This design was run with a modified .lib file in place of the original IHP SG13G2 PDK's. Gate delays, capacitances and power were changed (see the excerpt below), so these are not the results of the original IHP SG13G2. The PDK's .lef, .gds and wire RC files are unchanged.

==> src/rtl/vga_pkg.sv <==
// Shared VGA timing defaults (640x480@60), FSM state type and width/total helpers.
package vga_pkg;

    localparam int unsigned VGA_H_ACTIVE    = 640;
    localparam int unsigned VGA_H_FP        = 16;
    localparam int unsigned VGA_H_SYNC      = 96;
    localparam int unsigned VGA_H_BP        = 48;
    localparam int unsigned VGA_V_ACTIVE    = 480;
    localparam int unsigned VGA_V_FP        = 10;
    localparam int unsigned VGA_V_SYNC      = 2;
    localparam int unsigned VGA_V_BP        = 33;
    localparam int unsigned VGA_PIX_DIV     = 2;
    localparam int unsigned VGA_TICK_FRAMES = 1;

    typedef enum logic {
        ST_IDLE,
        ST_RUN
    } vga_state_t;

    // Bits needed to hold 0..value-1; never narrower than one bit.
    function automatic int unsigned vga_clog2(input int unsigned value);
        int unsigned w;
        w = 0;
        for (int unsigned i = 0; i < 31; i++) begin
            if ((32'd1 << i) < value) w = i + 1;
        end
        return (w == 0) ? 1 : w;
    endfunction

    function automatic int unsigned vga_total(input int unsigned active,
                                              input int unsigned fp,
                                              input int unsigned sync,
                                              input int unsigned bp);
        return active + fp + sync + bp;
    endfunction

endpackage

==> src/rtl/clk_en_div.sv <==
// Pixel clock-enable divider: one-cycle pix_ce every PIX_DIV clk_in cycles while en is high.
module clk_en_div
    import vga_pkg::*;
#(
    parameter int unsigned PIX_DIV = VGA_PIX_DIV
) (
    input  logic clk_in,
    input  logic reset,
    input  logic en,
    output logic pix_ce
);

    localparam int unsigned   DW       = vga_clog2(PIX_DIV);
    localparam logic [DW-1:0] DIV_LAST = DW'(PIX_DIV - 1);

    logic [DW-1:0] div_q, div_d;
    logic          ce_q, ce_d;

    always_comb begin
        div_d = '0;
        ce_d  = 1'b0;
        if (en) begin
            ce_d  = (div_q == DIV_LAST);
            div_d = ce_d ? '0 : div_q + DW'(1);
        end
    end

    always_ff @(posedge clk_in or negedge reset) begin
        if (!reset) begin
            div_q <= '0;
            ce_q  <= 1'b0;
        end else begin
            div_q <= div_d;
            ce_q  <= ce_d;
        end
    end

    assign pix_ce = ce_q;

endmodule

==> src/rtl/vga_timing_gen.sv <==
// VGA raster timing: pixel/line counters, registered syncs and display enable,
// frame-start pulse and a frame-synchronous game tick every TICK_FRAMES frames.
module vga_timing_gen
    import vga_pkg::*;
#(
    parameter int unsigned H_ACTIVE    = VGA_H_ACTIVE,
    parameter int unsigned H_FP        = VGA_H_FP,
    parameter int unsigned H_SYNC      = VGA_H_SYNC,
    parameter int unsigned H_BP        = VGA_H_BP,
    parameter int unsigned V_ACTIVE    = VGA_V_ACTIVE,
    parameter int unsigned V_FP        = VGA_V_FP,
    parameter int unsigned V_SYNC      = VGA_V_SYNC,
    parameter int unsigned V_BP        = VGA_V_BP,
    parameter int unsigned PIX_DIV     = VGA_PIX_DIV,
    parameter bit          HS_POL      = 1'b0,
    parameter bit          VS_POL      = 1'b0,
    parameter int unsigned TICK_FRAMES = VGA_TICK_FRAMES,
    localparam int unsigned H_TOTAL    = vga_total(H_ACTIVE, H_FP, H_SYNC, H_BP),
    localparam int unsigned V_TOTAL    = vga_total(V_ACTIVE, V_FP, V_SYNC, V_BP),
    localparam int unsigned HW         = vga_clog2(H_TOTAL),
    localparam int unsigned VW         = vga_clog2(V_TOTAL)
) (
    input  logic          clk_in,
    input  logic          reset,
    input  logic          en,
    output logic          pix_ce,
    output logic          hs,
    output logic          vs,
    output logic          de,
    output logic [HW-1:0] hcount,
    output logic [VW-1:0] vcount,
    output logic          frame_start,
    output logic          game_tick
);

    localparam int unsigned   FW       = vga_clog2(TICK_FRAMES);
    localparam logic [HW-1:0] H_LAST   = HW'(H_TOTAL - 1);
    localparam logic [VW-1:0] V_LAST   = VW'(V_TOTAL - 1);
    localparam logic [VW-1:0] V_BLANK  = VW'(V_ACTIVE);
    localparam logic [FW-1:0] F_LAST   = FW'(TICK_FRAMES - 1);
    localparam int unsigned   HS_START = H_ACTIVE + H_FP;
    localparam int unsigned   HS_END   = HS_START + H_SYNC;
    localparam int unsigned   VS_START = V_ACTIVE + V_FP;
    localparam int unsigned   VS_END   = VS_START + V_SYNC;

    vga_state_t    state_q, state_d;
    logic [HW-1:0] hcount_q, hcount_d;
    logic [VW-1:0] vcount_q, vcount_d;
    logic [FW-1:0] fcnt_q, fcnt_d;
    logic          de_q, de_d;
    logic          hs_q, hs_d;
    logic          vs_q, vs_d;
    logic          fs_q, fs_d;
    logic          gt_q, gt_d;

    clk_en_div #(
        .PIX_DIV (PIX_DIV)
    ) u_div (
        .clk_in (clk_in),
        .reset  (reset),
        .en     (en),
        .pix_ce (pix_ce)
    );

    // Sync/enable outputs are decoded from the next counter values so that,
    // once registered, they line up with hcount/vcount in the same cycle.
    always_comb begin
        state_d  = en ? ST_RUN : ST_IDLE;
        hcount_d = '0;
        vcount_d = '0;
        fcnt_d   = '0;
        de_d     = 1'b0;
        hs_d     = ~HS_POL;
        vs_d     = ~VS_POL;
        fs_d     = 1'b0;
        gt_d     = 1'b0;
        if (en) begin
            hcount_d = hcount_q;
            vcount_d = vcount_q;
            fcnt_d   = fcnt_q;
            if (pix_ce) begin
                if (hcount_q == H_LAST) begin
                    hcount_d = '0;
                    vcount_d = (vcount_q == V_LAST) ? '0 : vcount_q + VW'(1);
                end else begin
                    hcount_d = hcount_q + HW'(1);
                end
            end
            de_d = (32'(hcount_d) < H_ACTIVE) && (32'(vcount_d) < V_ACTIVE);
            hs_d = ((32'(hcount_d) >= HS_START) && (32'(hcount_d) < HS_END)) ? HS_POL : ~HS_POL;
            vs_d = ((32'(vcount_d) >= VS_START) && (32'(vcount_d) < VS_END)) ? VS_POL : ~VS_POL;
            // Origin is flagged on the first running cycle and on every true wrap.
            fs_d = (hcount_d == '0) && (vcount_d == '0) &&
                   ((state_q == ST_IDLE) || (hcount_q != '0) || (vcount_q != '0));
            if ((vcount_d == V_BLANK) && (vcount_q != V_BLANK)) begin
                if (fcnt_q == F_LAST) begin
                    fcnt_d = '0;
                    gt_d   = 1'b1;
                end else begin
                    fcnt_d = fcnt_q + FW'(1);
                end
            end
        end
    end

    always_ff @(posedge clk_in or negedge reset) begin
        if (!reset) begin
            state_q  <= ST_IDLE;
            hcount_q <= '0;
            vcount_q <= '0;
            fcnt_q   <= '0;
            de_q     <= 1'b0;
            hs_q     <= ~HS_POL;
            vs_q     <= ~VS_POL;
            fs_q     <= 1'b0;
            gt_q     <= 1'b0;
        end else begin
            state_q  <= state_d;
            hcount_q <= hcount_d;
            vcount_q <= vcount_d;
            fcnt_q   <= fcnt_d;
            de_q     <= de_d;
            hs_q     <= hs_d;
            vs_q     <= vs_d;
            fs_q     <= fs_d;
            gt_q     <= gt_d;
        end
    end

    assign hcount      = hcount_q;
    assign vcount      = vcount_q;
    assign de          = de_q;
    assign hs          = hs_q;
    assign vs          = vs_q;
    assign frame_start = fs_q;
    assign game_tick   = gt_q;

endmodule
==> config.mk <==
export PLATFORM = ihp-sg13g2
export DESIGN_NAME = vga_timing_gen
export DESIGN_NICKNAME = d
export VERILOG_FILES = /design/src/rtl/vga_pkg.sv /design/src/rtl/clk_en_div.sv /design/src/rtl/vga_timing_gen.sv
export SDC_FILE = /design/constraint.sdc
export NUM_CORES = 1
export LEC_CHECK = 0
export ABC_AREA = 1
export CAP_MARGIN = 15
export CORE_ASPECT_RATIO = 1.75
export CORE_MARGIN = 17
export CORE_UTILIZATION = 30
export CTS_CLUSTER_DIAMETER = 50
export CTS_CLUSTER_SIZE = 4
export DETAILED_ROUTE_END_ITERATION = 6
export DONT_BUFFER_PORTS = 1
export GPL_TIMING_DRIVEN = 0
export LIB_FILES = /design/modified/sg13g2_stdcell_typ_1p20V_25C.lib
export PLACE_DENSITY = 0.51
export SLEW_MARGIN = 20
export SYNTH_ARGS = -nofsm -noshare
export SYNTH_HDL_FRONTEND = slang
export SYNTH_SLANG_ARGS = --single-unit
==> constraint.sdc <==
create_clock -name clk_in -period 1.3 [get_ports clk_in]
set_input_delay 0.26 -clock clk_in [delete_from_list [all_inputs] [get_ports clk_in]]
set_output_delay 0.26 -clock clk_in [all_outputs]
set_load 0.03 [all_outputs]
==> ihp-sg13g2_excerpts/config.mk <==
# Some lines of ihp-sg13g2/config.mk
# The design's config.mk overrides what is set with ?=.
export DONT_USE_CELLS += \
sg13g2_lgcp_1 \
sg13g2_sighold \
sg13g2_slgcp_1 \
sg13g2_dfrbp_2
export CORE_MARGIN ?= 17.5
export PLACE_DENSITY ?= 0.65
export MIN_ROUTING_LAYER    ?= Metal2
export MAX_ROUTING_LAYER    ?= Metal5
==> ihp-sg13g2_excerpts/tech.lef <==
# Some lines of ihp-sg13g2/lef/sg13g2_tech.lef
LAYER Metal2
  TYPE ROUTING ;
  DIRECTION VERTICAL ;
  PITCH 0.48 ;
  WIDTH 0.20 ;
END Metal2
LAYER Metal3
  TYPE ROUTING ;
  DIRECTION HORIZONTAL ;
  PITCH 0.42 ;
  WIDTH 0.20 ;
END Metal3
LAYER Metal4
  TYPE ROUTING ;
  DIRECTION VERTICAL ;
  PITCH 0.48 ;
  WIDTH 0.20 ;
END Metal4
LAYER Metal5
  TYPE ROUTING ;
  DIRECTION HORIZONTAL ;
  PITCH 0.42 ;
  WIDTH 0.20 ;
END Metal5
# Some lines of ihp-sg13g2/lef/sg13g2_stdcell.lef
SITE CoreSite
  CLASS CORE ;
  SIZE 0.48 BY 3.78 ;
END CoreSite
==> ihp-sg13g2_excerpts/setRC.tcl <==
# Some lines of ihp-sg13g2/setRC.tcl
# Resistance in kohm and capacitance in pF, per um of wire. Final timing uses extracted values instead.
set_layer_rc -layer Metal2 -resistance 2.53519E-03 -capacitance 1.69121E-04
set_layer_rc -layer Metal3 -resistance 1.54329E-03 -capacitance 1.82832E-04
set_layer_rc -layer Metal4 -resistance 6.31424E-04 -capacitance 1.66454E-04
set_layer_rc -layer Metal5 -resistance 6.84051E-04 -capacitance 8.57431E-05
set_wire_rc -signal -resistance 2.07259E-03 -capacitance 1.73072E-04
set_wire_rc -clock -resistance 2.48603E-03 -capacitance 1.44812E-04
==> ihp-sg13g2_excerpts/modified/cells.lib <==
/* modified .lib: these are not the original PDK's values */
/* Excerpt of the modified library that the flow read. It holds, for a selection of cell families,
   the type with the most instances after synthesis (run 1). Some cells of the worst setup path
   after synthesis (run 1) are included. Delay tables are given for some arcs of that path, cut to
   the rows and columns near its slews and loads. The other tables are samples, cut to their first
   index points. Everything else is left out. */
/* /design/modified/sg13g2_stdcell_typ_1p20V_25C.lib (modified) */
library (sg13g2_stdcell_typ_1p20V_25C) {
  delay_model : table_lookup;
  capacitive_load_unit (1,pf);
  leakage_power_unit : "1pW";
  time_unit : "1ns";
  voltage_unit : "1V";
  nom_voltage : 1.2;
  power_lut_template (POWER_7x7ds1) {
    variable_1 : input_transition_time;
    variable_2 : total_output_net_capacitance;
  }
  lu_table_template (TIMING_DELAY_7x7ds1) {
    variable_1 : input_net_transition;
    variable_2 : total_output_net_capacitance;
  }
  power_lut_template (passive_POWER_7x1ds1) {
    variable_1 : input_transition_time;
  }
  cell (sg13g2_a21oi_1) {
    area : 9.072;
    cell_leakage_power : 139.662;
    pin (Y) {
      direction : "output";
      function : "!((A1*A2)+B1)";
      timing () {
        related_pin : "A2";
        timing_sense : negative_unate;
        timing_type : combinational;
        cell_rise (TIMING_DELAY_7x7ds1) {
          index_1 ("0.0186, 0.0966, 0.174");
          index_2 ("0.001, 0.0234");
          values ( \
            "0.03022, 0.102548", \
            "0.0457185, 0.1208", \
            "0.0550748, 0.136112" \
          );
        }
      }
    }
    pin (A1) {
      direction : "input";
      capacitance : 0.00280295;
    }
    pin (A2) {
      direction : "input";
      capacitance : 0.00283603;
    }
    pin (B1) {
      direction : "input";
      capacitance : 0.00267681;
    }
  }
  cell (sg13g2_and2_1) {
    area : 9.072;
    cell_leakage_power : 196.782;
    pin (X) {
      direction : "output";
      function : "(A*B)";
      timing () {
        related_pin : "A";
        timing_sense : positive_unate;
        timing_type : combinational;
        cell_rise (TIMING_DELAY_7x7ds1) {
          index_1 ("0.0186, 0.0966, 0.174");
          index_2 ("0.001, 0.0234");
          values ( \
            "0.0377896, 0.0769967", \
            "0.0561377, 0.0958996", \
            "0.0681783, 0.108411" \
          );
        }
      }
    }
    pin (A) {
      direction : "input";
      capacitance : 0.00310192;
    }
    pin (B) {
      direction : "input";
      capacitance : 0.00309407;
    }
  }
  cell (sg13g2_buf_1) {
    area : 7.2576;
    cell_leakage_power : 104.801;
    pin (X) {
      direction : "output";
      function : "A";
      timing () {
        related_pin : "A";
        timing_sense : positive_unate;
        timing_type : combinational;
        cell_rise (TIMING_DELAY_7x7ds1) {
          index_1 ("0.0186, 0.0966, 0.174");
          index_2 ("0.001, 0.0234, 0.039");
          values ( \
            "0.0328026, 0.0761079, 0.104868", \
            "0.054763, 0.0984905, 0.127298", \
            "0.0685001, 0.112714, 0.141466" \
          );
        }
      }
    }
    pin (A) {
      direction : "input";
      capacitance : 0.00282924;
    }
  }
  cell (sg13g2_dfrbpq_1) {
    area : 48.9888;
    cell_leakage_power : 770.879;
    pin (Q) {
      direction : "output";
      function : "IQ";
      timing () {
        related_pin : "CLK";
        timing_sense : non_unate;
        timing_type : rising_edge;
        cell_rise (TIMING_DELAY_7x7ds1) {
          index_1 ("0.0186, 0.0966, 0.174");
          index_2 ("0.039, 0.0648, 0.108");
          values ( \
            "0.214546, 0.272761, 0.36959", \
            "0.245539, 0.303463, 0.400356", \
            "0.266224, 0.324139, 0.421002" \
          );
        }
      }
    }
    pin (CLK) {
      direction : "input";
      capacitance : 0.00276968;
      internal_power () {
        rise_power (passive_POWER_7x1ds1) {
          index_1 ("0.0186, 0.0966, 0.174");
          values ( \
            "0.0180063, 0.0173766, 0.0174196" \
          );
        }
      }
    }
    pin (D) {
      direction : "input";
      capacitance : 0.00141962;
    }
    pin (RESET_B) {
      direction : "input";
      capacitance : 0.00508666;
    }
    ff (IQ,IQN) {
      clear : "RESET_B'";
      clocked_on : "CLK";
      next_state : "D";
    }
  }
  cell (sg13g2_inv_1) {
    area : 5.4432;
    cell_leakage_power : 64.8933;
    pin (Y) {
      direction : "output";
      function : "!(A)";
    }
    pin (A) {
      direction : "input";
      capacitance : 0.00352696;
    }
  }
  cell (sg13g2_inv_2) {
    area : 7.2576;
    pin (Y) {
      direction : "output";
      function : "!(A)";
      timing () {
        related_pin : "A";
        timing_sense : negative_unate;
        timing_type : combinational;
        cell_rise (TIMING_DELAY_7x7ds1) {
          index_1 ("0.0186, 0.0966, 0.174");
          index_2 ("0.001, 0.0468");
          values ( \
            "0.0164513, 0.0775579", \
            "0.0309704, 0.116579", \
            "0.0380204, 0.147297" \
          );
        }
      }
    }
    pin (A) {
      direction : "input";
      capacitance : 0.0069801;
    }
  }
  cell (sg13g2_nand2_1) {
    area : 7.2576;
    cell_leakage_power : 85.3079;
    pin (Y) {
      direction : "output";
      function : "!(A*B)";
      timing () {
        related_pin : "A";
        timing_sense : negative_unate;
        timing_type : combinational;
        cell_fall (TIMING_DELAY_7x7ds1) {
          index_1 ("0.0186, 0.0966, 0.174");
          index_2 ("0.001, 0.0234");
          values ( \
            "0.022009, 0.0906237", \
            "0.0386398, 0.120887", \
            "0.0480141, 0.146875" \
          );
        }
      }
      internal_power () {
        related_pin : "B";
        rise_power (POWER_7x7ds1) {
          index_1 ("0.0186, 0.0966, 0.174");
          index_2 ("0.001, 0.0234, 0.039");
          values ( \
            "0.00226342, 0.00243461, 0.00240597", \
            "0.00208641, 0.00227666, 0.00228269", \
            "0.0022214, 0.0022051, 0.00224816" \
          );
        }
      }
    }
    pin (A) {
      direction : "input";
      capacitance : 0.0024819;
    }
    pin (B) {
      direction : "input";
      capacitance : 0.00256118;
    }
  }
  cell (sg13g2_nor2_1) {
    area : 7.2576;
    cell_leakage_power : 106.142;
    pin (Y) {
      direction : "output";
      function : "!(A+B)";
      internal_power () {
        related_pin : "B";
        rise_power (POWER_7x7ds1) {
          index_1 ("0.0186, 0.0966, 0.174");
          index_2 ("0.001, 0.0234");
          values ( \
            "0.00347819, 0.00412875", \
            "0.0033483, 0.00373434", \
            "0.00358824, 0.0036999" \
          );
        }
      }
    }
    pin (A) {
      direction : "input";
      capacitance : 0.00285824;
    }
    pin (B) {
      direction : "input";
      capacitance : 0.00274392;
    }
  }
  cell (sg13g2_nor2b_1) {
    area : 9.072;
    pin (Y) {
      direction : "output";
      function : "!(A+!B_N)";
      timing () {
        related_pin : "A";
        timing_sense : negative_unate;
        timing_type : combinational;
        cell_rise (TIMING_DELAY_7x7ds1) {
          index_1 ("0.0186, 0.0966");
          index_2 ("0.001, 0.0234, 0.039");
          values ( \
            "0.0356752, 0.169769, 0.260839", \
            "0.0588366, 0.205394, 0.296579" \
          );
        }
      }
    }
    pin (A) {
      direction : "input";
      capacitance : 0.00274807;
    }
    pin (B_N) {
      direction : "input";
      capacitance : 0.00212997;
    }
  }
  cell (sg13g2_o21ai_1) {
    area : 9.072;
    cell_leakage_power : 117.775;
    pin (Y) {
      direction : "output";
      function : "!((A1+A2)*B1)";
      timing () {
        related_pin : "A1";
        timing_sense : negative_unate;
        timing_type : combinational;
        cell_rise (TIMING_DELAY_7x7ds1) {
          index_1 ("0.0186, 0.0966, 0.174");
          index_2 ("0.001, 0.0234");
          values ( \
            "0.0421101, 0.140885", \
            "0.0600694, 0.1613", \
            "0.0717469, 0.178772" \
          );
        }
      }
    }
    pin (A1) {
      direction : "input";
      capacitance : 0.00323669;
    }
    pin (A2) {
      direction : "input";
      capacitance : 0.00320698;
    }
    pin (B1) {
      direction : "input";
      capacitance : 0.00308124;
    }
  }
  cell (sg13g2_or2_1) {
    area : 9.072;
    cell_leakage_power : 204.513;
    pin (X) {
      direction : "output";
      function : "(A+B)";
      timing () {
        related_pin : "B";
        timing_sense : positive_unate;
        timing_type : combinational;
        cell_fall (TIMING_DELAY_7x7ds1) {
          index_1 ("0.0186, 0.0966, 0.174");
          index_2 ("0.001, 0.0234");
          values ( \
            "0.0524699, 0.091985", \
            "0.071966, 0.112009", \
            "0.0857934, 0.12676" \
          );
        }
      }
    }
    pin (A) {
      direction : "input";
      capacitance : 0.00214781;
    }
    pin (B) {
      direction : "input";
      capacitance : 0.00199849;
    }
  }
  cell (sg13g2_xnor2_1) {
    area : 14.5152;
    cell_leakage_power : 375.9;
    pin (Y) {
      direction : "output";
      function : "!(A^B)";
      timing () {
        related_pin : "A";
        timing_sense : non_unate;
        timing_type : combinational;
        cell_rise (TIMING_DELAY_7x7ds1) {
          index_1 ("0.0186, 0.0966");
          index_2 ("0.001, 0.0234");
          values ( \
            "0.0337256, 0.115577", \
            "0.0508014, 0.135521" \
          );
        }
      }
    }
    pin (A) {
      direction : "input";
      capacitance : 0.00505961;
    }
    pin (B) {
      direction : "input";
      capacitance : 0.00457948;
    }
  }
}
(results with the modified .lib)
---- Use of the excerpt's cells after synthesis (run 1) ----
cells by type
  cell              count  total area (µm²)
  nor2_1            30     217.7
  dfrbpq_1          28     1371.7
  nand2_1           23     166.9
  inv_1             23     125.2
  a21oi_1           15     136.1
  and2_1            14     127.0
  xnor2_1           7      101.6
  o21ai_1           3      27.2
  nor2b_1           2      18.1
  or2_1             2      18.1
  buf_1             2      14.5
  inv_2             1      7.3
  other types (13)  52     567.8
  total             202    2899.3

---- Slew, load and delay along the worst setup path after synthesis (run 1) ----
No wires, ideal clock.
launch
  path type ............................... register -> register
  launch clock arrival .................... 0.0000 ns
arc by arc
  cell      pins      edges         slew at the input (ns)  load (pF)  cell delay (ns)
  dfrbpq_1  CLK -> Q  rise -> rise  0.0000                  0.0579     0.2498
  nand3_1   A -> Y    rise -> fall  0.1954                  0.0076     0.1019
  nor2_2    B -> Y    fall -> rise  0.0829                  0.0175     0.1074
  nand4_1   A -> Y    rise -> fall  0.0978                  0.0065     0.0945
  or2_1     B -> X    fall -> fall  0.0886                  0.0097     0.0855
  inv_2     A -> Y    fall -> rise  0.0294                  0.0053     0.0245
  nand2_1   A -> Y    rise -> fall  0.0188                  0.0083     0.0443
  a21oi_1   A2 -> Y   fall -> rise  0.0524                  0.0027     0.0424
  nand4_1   D -> Y    rise -> fall  0.0287                  0.0027     0.0728
  nor2b_1   A -> Y    fall -> rise  0.0525                  0.0014     0.0483
at the end point
  arrival ................................. 0.8714 ns
  required time ........................... 1.2015 ns
  setup slack ............................. 0.3301 ns

(results with the modified .lib)
==> results of run 1 <==
[worst min-delay path by stage]
stage | from | endpoint | slack (ns) | cells past startpoint
2_1_floorplan | u_div.div_q | u_div.div_q | 0.19 | 1
3_3_place_gp | u_div.div_q | u_div.pix_ce | 0.20 | 1
4_1_cts | en | state_q | 0.15 | 0
3_5_place_dp | u_div.div_q | u_div.pix_ce | 0.20 | 1
6_report | en | state_q | 0.16 | 0
5_1_grt | en | state_q | 0.14 | 0
[logic make-up after synthesis]
family / synth area share (%)
AOI/OAI and AO/OA: 6.38
xor gates and xnor gates: 4.01
buffers and inverters: 5.07
DFF: 47.3
and+or+nand+nor: 37.2
[metal layers]
metal	vias to the layer above	GRT usage [%]	part of all wire (%)
Metal4	2	0.223	2.9
Metal2	586	15.1	62
Metal5	-	0	0.034
Metal1	694	-	-
Metal3	25	5.84	35
[power by group through the flow]
stage	combinational (mW)	sequential (mW)	clock [mW]
after global placement	0.0387	1.96	0
after CTS	0.0412	1.94	0.453
after global routing	0.0452	1.93	0.483
after detailed placement	0.0410	1.96	0
after floorplan	0.0280	1.95	0
final	0.0395	1.94	0.436
[worst max-delay path, stage by stage (launching register included)]
cell and delay [ns]:
dfrbpq_1 0.26, nor2b_2 0.18, nand2_2 0.06, nor2_2 0.16, nand2_1 0.07, xnor2_1 0.08
or3_1 0.09, nand3b_1 0.13, nor2_1 0.08
[cell type report]
cell class	instances	area, um2	area share (%)
multi-input cells	148	1380	46.2
plain buffers	2	14.5	0.486
inverters	24	132	4.43
flip-flops and latches	28	1370	45.9
repair buffers	2	14.5	0.486
clock buffers	5	72.6	2.43
[cell usage after synthesis]
cell and instances:
nor2_1 30, dfrbpq_1 28, inv_1 23, nand2_1 23, a21oi_1 15, and2_1 14, nand3_1 12, and3_1 10
nand4_1 7, xnor2_1 7, nand2b_1 6, nand2_2 4, nor2_2 4, o21ai_1 3, a22oi_1 2, buf_1 2
nor2b_1 2, nor3_1 2, or2_1 2, inv_2 1, nand3b_1 1, nor2b_2 1, nor4_2 1, or3_1 1
xor2_1 1
==> key figures, run 1 <==
Status
  – Run status: finished clean

Finish
  – Most frequent cells in the layout: 30 x nor2_1, 28 x dfrbpq_1, 23 x inv_1, 23 x nand2_1, 15 x a21oi_1
  – Commonest non-fill, non-tap cell in the layout: nor2_1
  – N_diodes: 0
  – Share of cells above drive strength 1: 7.66%
  – Nets@finish: 214
  – Design area: 2990 um2
  – Final std cells w/o fill: 209
  – Final Core Density: 32.4%
  – Area Overhead vs Synth: 3.00%
  – Filler instances: 645

Clocking
  – Longest Clk Path Bufs: 2
  – Post-CTS Hold Buffers: 0
  – Clock transition at path regs: 0.03 ns
  – CTS resizes: 0
  – CTS root buf: buf_4
  – Worst skew pair latency: 0.13 ns
  – H-tree Lvls: 2
  – Total CTS buffers: 5
  – CTS sink cnt: 28
  – Post-CTS Setup Bufs: 0
  – TritonCTS clock tree: done

Critical path
  – Worst setup EP type: flop
  – WP data arrival: 1.22 ns
  – Startpoint types: flop
  – Reg-to-reg endpoint: game_tick
  – Setup CP Type: flop to flop
  – Worst r2r src: hcount[4]
  – Worst setup path endpoint: game_tick
  – Cell depth of the worst flop-to-flop path: 8
  – R2R setup slack: 0.11 ns
  – Worst setup startpoint: hcount[4]
  – Critical Path RT: 1.33 ns
  – Critical-path maximum fanout: 8

Power and ir drop
  – Design Power: 2.41 mW
  – IR drop worst, VDD: 0.00629 V
  – Sw Share: 9.10%
  – Leakage power figure: 721 nW
  – Clock group share of total power: 18.1%
  – Switching pwr: 0.220 mW
  – Pwr Density: 808 nW/um2
  – Logic gate share of total power: 1.6%
  – Pint: 2.19 mW
  – Flop pwr share: 80.3%

Global route
  – Grt ovf: 0
  – Initial antenna violation count: 0
  – GRT Overall Usage: 4.91%
  – First-pass GRT wire length: 9190 um
  – Vias in the first global route: 1300
  – Largest net degree at the start of global routing: 29

Die
  – Num ports: 29
  – Row count: 33
  – Die X: 108 um
  – Die Y-Extent: 164 um
  – Well Taps: 0
  – Die area: 17800 um2
  – Initial Utilization: 31.4%
  – Core Area: 9220 um2

Synthesis
  – Main area contributors after synthesis: dfrbpq_1 47%, nor2_1 7.5%, nand2_1 5.8%, a21oi_1 4.7%, and3_1 4.4%
  – Synth area leader: dfrbpq_1
  – Syn Inst Count: 202
  – Synth Area per Inst: 14.4 um2
  – Mapped Nets: 205
  – Seq cells post-synth: 28
  – Post-Syn Area: 2900 um2
  – Register area share after synthesis: 47.3%
  – Top cell type's share of synthesized area: 47.3%
  – Yosys warns: 1
  – Synth unique cells: 25

Detailed routing
  – Vias per cell: 6.25
  – Routed Antenna Nets: 0
  – WL Metal4: 175 um
  – # DRC: 0
  – Drt first pass iters: 4
  – Metal3 WL: 2080 um
  – Initial drt markers: 78
  – Total Routed Length: 5950 um
  – Metal2 WL: 3700 um
  – Vias: 1307
  – Post-DR wirelength/cell: 28.5 um

Timing
  – Hold Fails Final Rpt: 0
  – Setup tns final: 0 ns
  – Final Max Tran Viols: 0
  – Max Fclk: 0.840 GHz
  – Fin crit period: 1.19 ns
  – Period Utilization, post-route: 91.6%
  – Post-route worst setup slack: 0.109 ns
  – Final Skew: 0.00334 ns
  – Final Hold Slack: 0.156 ns
  – Setup violations, final: 0
  – Pins over their fanout limit: 0
  – RSZ-0062 raised after global routing: no
  – Slew HR: 90.2%
  – Worst slew pin tran: 0.246 ns

Placed design
  – Dpl cell area: 2910 um2
  – IO buf count: 0
  – Detailed Place HPWL: 4690 um
  – Post-placement setup slack: 0.0955 ns
  – Cell total after placement: 204
  – GPL Wtd Cong: 0.469

Job
  – Max Cap Viol: 0

Worst hold path
  – Hold Crit Class: primary input to flop
Power figures use the tool's default switching activity.
==> run 2, diff against run 1 <==
--- a/config.mk
+++ b/config.mk
@@ -7,16 +7,15 @@
 export LEC_CHECK = 0
 export ABC_AREA = 1
 export CAP_MARGIN = 15
-export CORE_ASPECT_RATIO = 1.75
 export CORE_MARGIN = 17
-export CORE_UTILIZATION = 30
+export CORE_UTILIZATION = 60
 export CTS_CLUSTER_DIAMETER = 50
 export CTS_CLUSTER_SIZE = 4
 export DETAILED_ROUTE_END_ITERATION = 6
 export DONT_BUFFER_PORTS = 1
 export GPL_TIMING_DRIVEN = 0
 export LIB_FILES = /design/modified/sg13g2_stdcell_typ_1p20V_25C.lib
-export PLACE_DENSITY = 0.51
+export PLACE_DENSITY = 0.86
 export SLEW_MARGIN = 20
 export SYNTH_ARGS = -nofsm -noshare
 export SYNTH_HDL_FRONTEND = slang
(results with the modified .lib)
==> run 2 against run 1 <==
  * Maximum frequency rose by 2.8%
  * Non-clock buffer count did not move
  * Register-to-register slack improved by 0.03 ns
  * Core utilization rose by 34 points
  * Global-route usage rose by 2.2 points
  * Worst hold slack got worse by 0.0094 ns
  * Power fell by 5.8%
  * Critical path depth rose by 1
  * Sequential power barely moved
  * Final cell count did not move
  * Combinational power fell by 3%
  * Sequential share of layout area rose by 0.46 points
==> key figures, run 2 (synthesized netlist as in run 1, its figures left out) <==
Power and ir drop
  – Flop pwr share: 84.9%
  – Pint: 2.07 mW
  – Design Power: 2.27 mW
  – Leakage power figure: 178 nW
  – Pwr Density: 767 nW/um2
  – Clock group share of total power: 13.4%
  – Switching pwr: 0.202 mW
  – Logic gate share of total power: 1.7%
  – IR drop worst, VDD: 0.00442 V
  – Sw Share: 8.90%

Finish
  – N_diodes: 0
  – Final std cells w/o fill: 209
  – Nets@finish: 214
  – Design area: 2960 um2
  – Final Core Density: 66.7%
  – Share of cells above drive strength 1: 8.13%
  – Area Overhead vs Synth: 2.13%
  – Commonest non-fill, non-tap cell in the layout: nor2_1
  – Most frequent cells in the layout: 30 x nor2_1, 27 x dfrbpq_1, 23 x inv_1, 23 x nand2_1, 15 x a21oi_1

Die
  – Die Y-Extent: 104 um
  – Well Taps: 0
  – Initial Utilization: 65.3%
  – Num ports: 29
  – Die area: 10700 um2
  – Core Area: 4440 um2
  – Die X: 104 um
  – Row count: 17

Critical path
  – Worst setup EP type: flop
  – Critical-path maximum fanout: 8
  – Startpoint types: flop
  – Setup CP Type: flop to flop
  – Critical Path RT: 1.33 ns
  – WP data arrival: 1.19 ns
  – R2R setup slack: 0.14 ns

Global route
  – Initial antenna violation count: 0
  – Grt ovf: 0
  – Largest net degree at the start of global routing: 29
  – First-pass GRT wire length: 8250 um
  – Vias in the first global route: 1315
  – GRT Overall Usage: 7.06%

Clocking
  – Clock transition at path regs: 0.05 ns
  – Total CTS buffers: 5
  – Post-CTS Hold Buffers: 0
  – CTS sink cnt: 28
  – Longest Clk Path Bufs: 2
  – CTS root buf: buf_2
  – Worst skew pair latency: 0.14 ns
  – TritonCTS clock tree: done
  – H-tree Lvls: 2

Detailed routing
  – Routed Antenna Nets: 0
  – # DRC: 0
  – Vias: 1341
  – Total Routed Length: 5010 um
  – Post-DR wirelength/cell: 24.0 um
  – Vias per cell: 6.42
  – Initial drt markers: 126
  – Drt first pass iters: 4

Timing
  – Slew HR: 91.6%
  – Worst slew pin tran: 0.212 ns
  – Max Fclk: 0.863 GHz
  – Pins over their fanout limit: 0
  – Post-route worst setup slack: 0.141 ns
  – Final Max Tran Viols: 0
  – RSZ-0062 raised after global routing: no
  – Setup tns final: 0 ns
  – Final Hold Slack: 0.146 ns
  – Final Skew: 0.00731 ns
  – Period Utilization, post-route: 89.1%
  – Hold Fails Final Rpt: 0
  – Fin crit period: 1.16 ns
  – Setup violations, final: 0

Placed design
  – Dpl cell area: 2910 um2
  – Cell total after placement: 204
  – Post-placement setup slack: 0.144 ns
  – IO buf count: 0
  – GPL Wtd Cong: 0.475
  – Detailed Place HPWL: 3960 um

Status
  – Run status: finished clean

Job
  – Max Cap Viol: 0

Worst hold path
  – Hold Crit Class: primary input to flop
==> run 2: final cells by class <==
cell class,count,area (um2)
Inverter,24,132
Multi-Input combinational cell,148,1380
Fill cell,225,1480
Buffer,2,14.5
Timing Repair Buffer,2,14.5
Sequential cell,28,1370
Clock buffer,5,45.4
==> run 2: power by group through the flow <==
stage	Clock (mW)	Combinational, mW	Sequential, mW
after global placement	0	0.0352	1.95
after floorplan	0	0.0280	1.95
after global routing	0.348	0.0444	1.93
final	0.303	0.0385	1.93
after CTS	0.310	0.0387	1.93
after detailed placement	0	0.0385	1.96
==> run 2: final timing paths <==
kind	startpoint	endpoint	cells past startpoint
max	hcount[4]	frame_start	9
min	en	state_q	0
max reg2reg	hcount[4]	frame_start	9
min reg2reg	u_div.div_q	u_div.pix_ce	1
max in group asynchronous	reset	frame_start	0
min in group asynchronous	reset	hcount[5]	0
==> run 2: routing by layer <==
layer	vias to the layer above	GRT usage [%]	routed length [um]
Metal5	-	0	0
Metal4	0	0	233
Metal3	54	10.8	2180
Metal2	591	18.4	2590
Metal1	696	-	-
==> run 2: worst max-delay path, cell delays in order, from the launching register on <==
cell and delay (ns):
dfrbpq_1 0.27, nor2b_2 0.18, nand2_2 0.05, nor2_2 0.14, nand2_1 0.06, xnor2_1 0.09, nand3_1 0.10, a21oi_1 0.04
nand4_1 0.06, nor2b_1 0.06
==> run 2: what timing repair did <==
item	4_1_cts	5_1_grt
gates resized for setup	0	1
hold endpoints to repair	0	0
endpoints found under the setup margin	0	1
setup buffers	0	0
==> run 3, diff against run 2 <==
--- a/config.mk
+++ b/config.mk
@@ -5,7 +5,6 @@
 export SDC_FILE = /design/constraint.sdc
 export NUM_CORES = 1
 export LEC_CHECK = 0
-export ABC_AREA = 1
 export CAP_MARGIN = 15
 export CORE_MARGIN = 17
 export CORE_UTILIZATION = 60
(results with the modified .lib)
==> run 3 against run 2 <==
  * Largest cell class is now registers
  * Sequential power about the same
  * Area after synthesis shrank 2.2%
  * Maximum frequency down 2.9%
  * Critical path type unchanged
  * Highest routed layer is now Metal5
  * Combinational power fell by 12%
  * Largest power group unchanged
==> key figures, run 3 <==
Status
  – Run status: finished clean

Critical path
  – Critical Path RT: 1.31 ns
  – Setup CP Type: flop to flop
  – Max incr delay on CP: 0.23 ns
  – Slowest CP cell: dfrbpq_1
  – Critical-path maximum fanout: 8
  – Worst path buffer plus inverter count: 2
  – Startpoint types: flop
  – CP cell instances: buf_1 -> nand4_1 -> buf_2 -> nor4_2 -> a21oi_1 -> o21ai_1 -> nand4_1 -> nor4_2
  – Family with the most delay on the worst path: simple AND/OR/NAND/NOR gates
  – WP data arrival: 1.21 ns
  – Worst setup EP type: flop

Timing
  – Pins over their fanout limit: 0
  – Period Utilization, post-route: 91.8%
  – RSZ-0062 raised after global routing: no
  – Setup violations, final: 0
  – Max Fclk: 0.838 GHz
  – Hold Fails Final Rpt: 0
  – Setup tns final: 0 ns
  – Final Skew: 0.00636 ns
  – Final Max Tran Viols: 0
  – Slew HR: 89.4%
  – Final Hold Slack: 0.143 ns
  – Worst slew pin tran: 0.265 ns
  – Fin crit period: 1.19 ns

Synthesis
  – Synth area leader: dfrbpq_1
  – Synth unique cells: 30
  – XOR/XNOR share of the synthesized area: 6.65%
  – Top cell type's share of synthesized area: 48.4%
  – Most used flip-flop cell after synthesis: dfrbpq_1
  – Synth Area per Inst: 16.3 um2
  – Mapped Nets: 177
  – Mux contribution to synthesized area: 2.56%
  – Post-Syn Area: 2840 um2
  – Yosys warns: 1
  – Post-synthesis simple-gate area fraction: 32.6%
  – Complex-gate fraction of the synthesized area: 6.59%
  – Post-synth top cells: 28 x dfrbpq_1, 28 x nor2_1, 10 x and2_1
  – Seq cells post-synth: 28
  – Syn Inst Count: 174
  – Register area share after synthesis: 48.4%
  – Main area contributors after synthesis: dfrbpq_1 48%, nor2_1 7.2%, xnor2_1 4.6%, and2_1 3.2%, nor4_2 3.1%
  – Main combinational cell family by area after synthesis: simple AND/OR/NAND/NOR gates

Job
  – Max Cap Viol: 0

Power and ir drop
  – Pint: 2.07 mW
  – Pwr Density: 769 nW/um2
  – Leakage power figure: 176 nW
  – IR drop worst, VDD: 0.00701 V
  – Switching pwr: 0.193 mW
  – Clock group share of total power: 13.4%
  – Logic gate share of total power: 1.5%
  – Sw Share: 8.55%
  – Flop pwr share: 85.1%
  – Design Power: 2.26 mW

Clocking
  – CTS root buf: buf_2
  – Worst skew pair latency: 0.13 ns
  – TritonCTS clock tree: done
  – Clock transition at path regs: 0.05 ns
  – Total CTS buffers: 5
  – Post-CTS Hold Buffers: 0
  – Longest Clk Path Bufs: 2
  – CTS sink cnt: 28
  – H-tree Lvls: 2

Placed design
  – Detailed Place HPWL: 3750 um
  – Cell total after placement: 179
  – IO buf count: 0
  – GPL Wtd Cong: 0.491

Worst hold path
  – Hold Crit Class: primary input to flop

Global route
  – First-pass GRT wire length: 8340 um
  – Initial antenna violation count: 0
  – GRT Overall Usage: 6.97%
  – Grt ovf: 0
  – Largest net degree at the start of global routing: 29
  – Vias in the first global route: 1281

Finish
  – N_diodes: 0
  – Share of cells above drive strength 1: 9.63%
  – Final std cells w/o fill: 187
  – Most frequent cells in the layout: 28 x nor2_1, 27 x dfrbpq_1, 11 x buf_1
  – Area Overhead vs Synth: 3.77%
  – Commonest non-fill, non-tap cell in the layout: nor2_1
  – Nets@finish: 192
  – Final Core Density: 67.2%

Detailed routing
  – Vias per cell: 7.13
  – Routed Antenna Nets: 0
  – Vias: 1334
  – Total Routed Length: 4910 um
  – Drt first pass iters: 4
  – # DRC: 0
  – Post-DR wirelength/cell: 26.3 um
  – Initial drt markers: 74

Die
  – Num ports: 29
  – Core Area: 4380 um2
  – Die Y-Extent: 103 um
  – Well Taps: 0
  – Row count: 17
  – Die area: 10600 um2
  – Initial Utilization: 64.7%
  – Die X: 103 um
==> run 3: changes by cell type in the layout (fill, tap and decap cells not counted), moves of 4 or more <==
cell	before	now
nor4_1	0	6
and2_1	14	10
nand3_1	12	8
mux2_1	0	4
nand2b_1	6	2
nand2_1	23	7
buf_1	4	11
nor3_1	2	6
a21oi_1	15	8
o21ai_1	3	9
and3_1	10	2
inv_1	23	9
==> run 3: area by class of cell <==
type	instances	area (um2)
Clock buffer	5	45.4
Multi-Input combinational cell	132	1370
Fill cell	212	1440
Inverter	9	49.0
Timing Repair Buffer	8	59.9
Sequential cell	28	1370
Buffer	5	43.5
==> run 3: repair_timing <==
action	CTS	global route
setup buffers	0	3
endpoints found under the setup margin	0	3
resized for setup	0	1
==> run 3: metrics by stage <==
stage	worst slack [ns]	cell area, um2
final	0.107	2940
after global routing	0.0319	2940
after CTS	0.0370	2920
after detailed placement	0.0645	2870
after global placement	0.101	2840
after floorplan	0.238	2840
==> run 3: worst paths after layout <==
path	from	to	slack, ns	cells after the start
worst max-delay path	vcount[3]	frame_start	0.11	8
worst min-delay path	en	state_q	0.14	0
worst max register to register	vcount[3]	frame_start	0.11	8
worst min register to register	u_div.div_q	u_div.div_q	0.21	1
max in group asynchronous	reset	hcount[8]	1.07	0
min in group asynchronous	reset	state_q	0.20	0
==> run 3: logic make-up after synthesis <==
family                    count (synthesis)
muxes                                     4
xor gates and xnor gates                 13
buffers and inverters                    14
and+or+nand+nor                          95
AOI/OAI and AO/OA                        20
DFF                                      28
==> run 3: worst register-to-register path: cells and delay by family, from the launching register on <==
kind            cells  stage delay [ns]
compound gates      2             0.11
buf+inv             2             0.20
flops               1             0.23
simple gates        4             0.52
==> run 3: power by group through the flow <==
| stage | Clock (mW) | Combinational [mW] | Sequential (mW) |
|---|---|---|---|
| global placement | 0 | 0.0299 | 1.95 |
| CTS | 0.309 | 0.0339 | 1.92 |
| detailed placement | 0 | 0.0337 | 1.95 |
| global route | 0.344 | 0.0380 | 1.92 |
| floorplan | 0 | 0.0257 | 1.95 |
| finish | 0.302 | 0.0338 | 1.93 |
==> run 3: per-layer routing <==
layer / wire length (um) / vias up / global-route usage (%)
Metal3: 2020 / 77 / 9.89
Metal1: - / 647 / -
Metal5: 14 / - / 0
Metal4: 343 / 2 / 0.185
Metal2: 2530 / 608 / 19.1
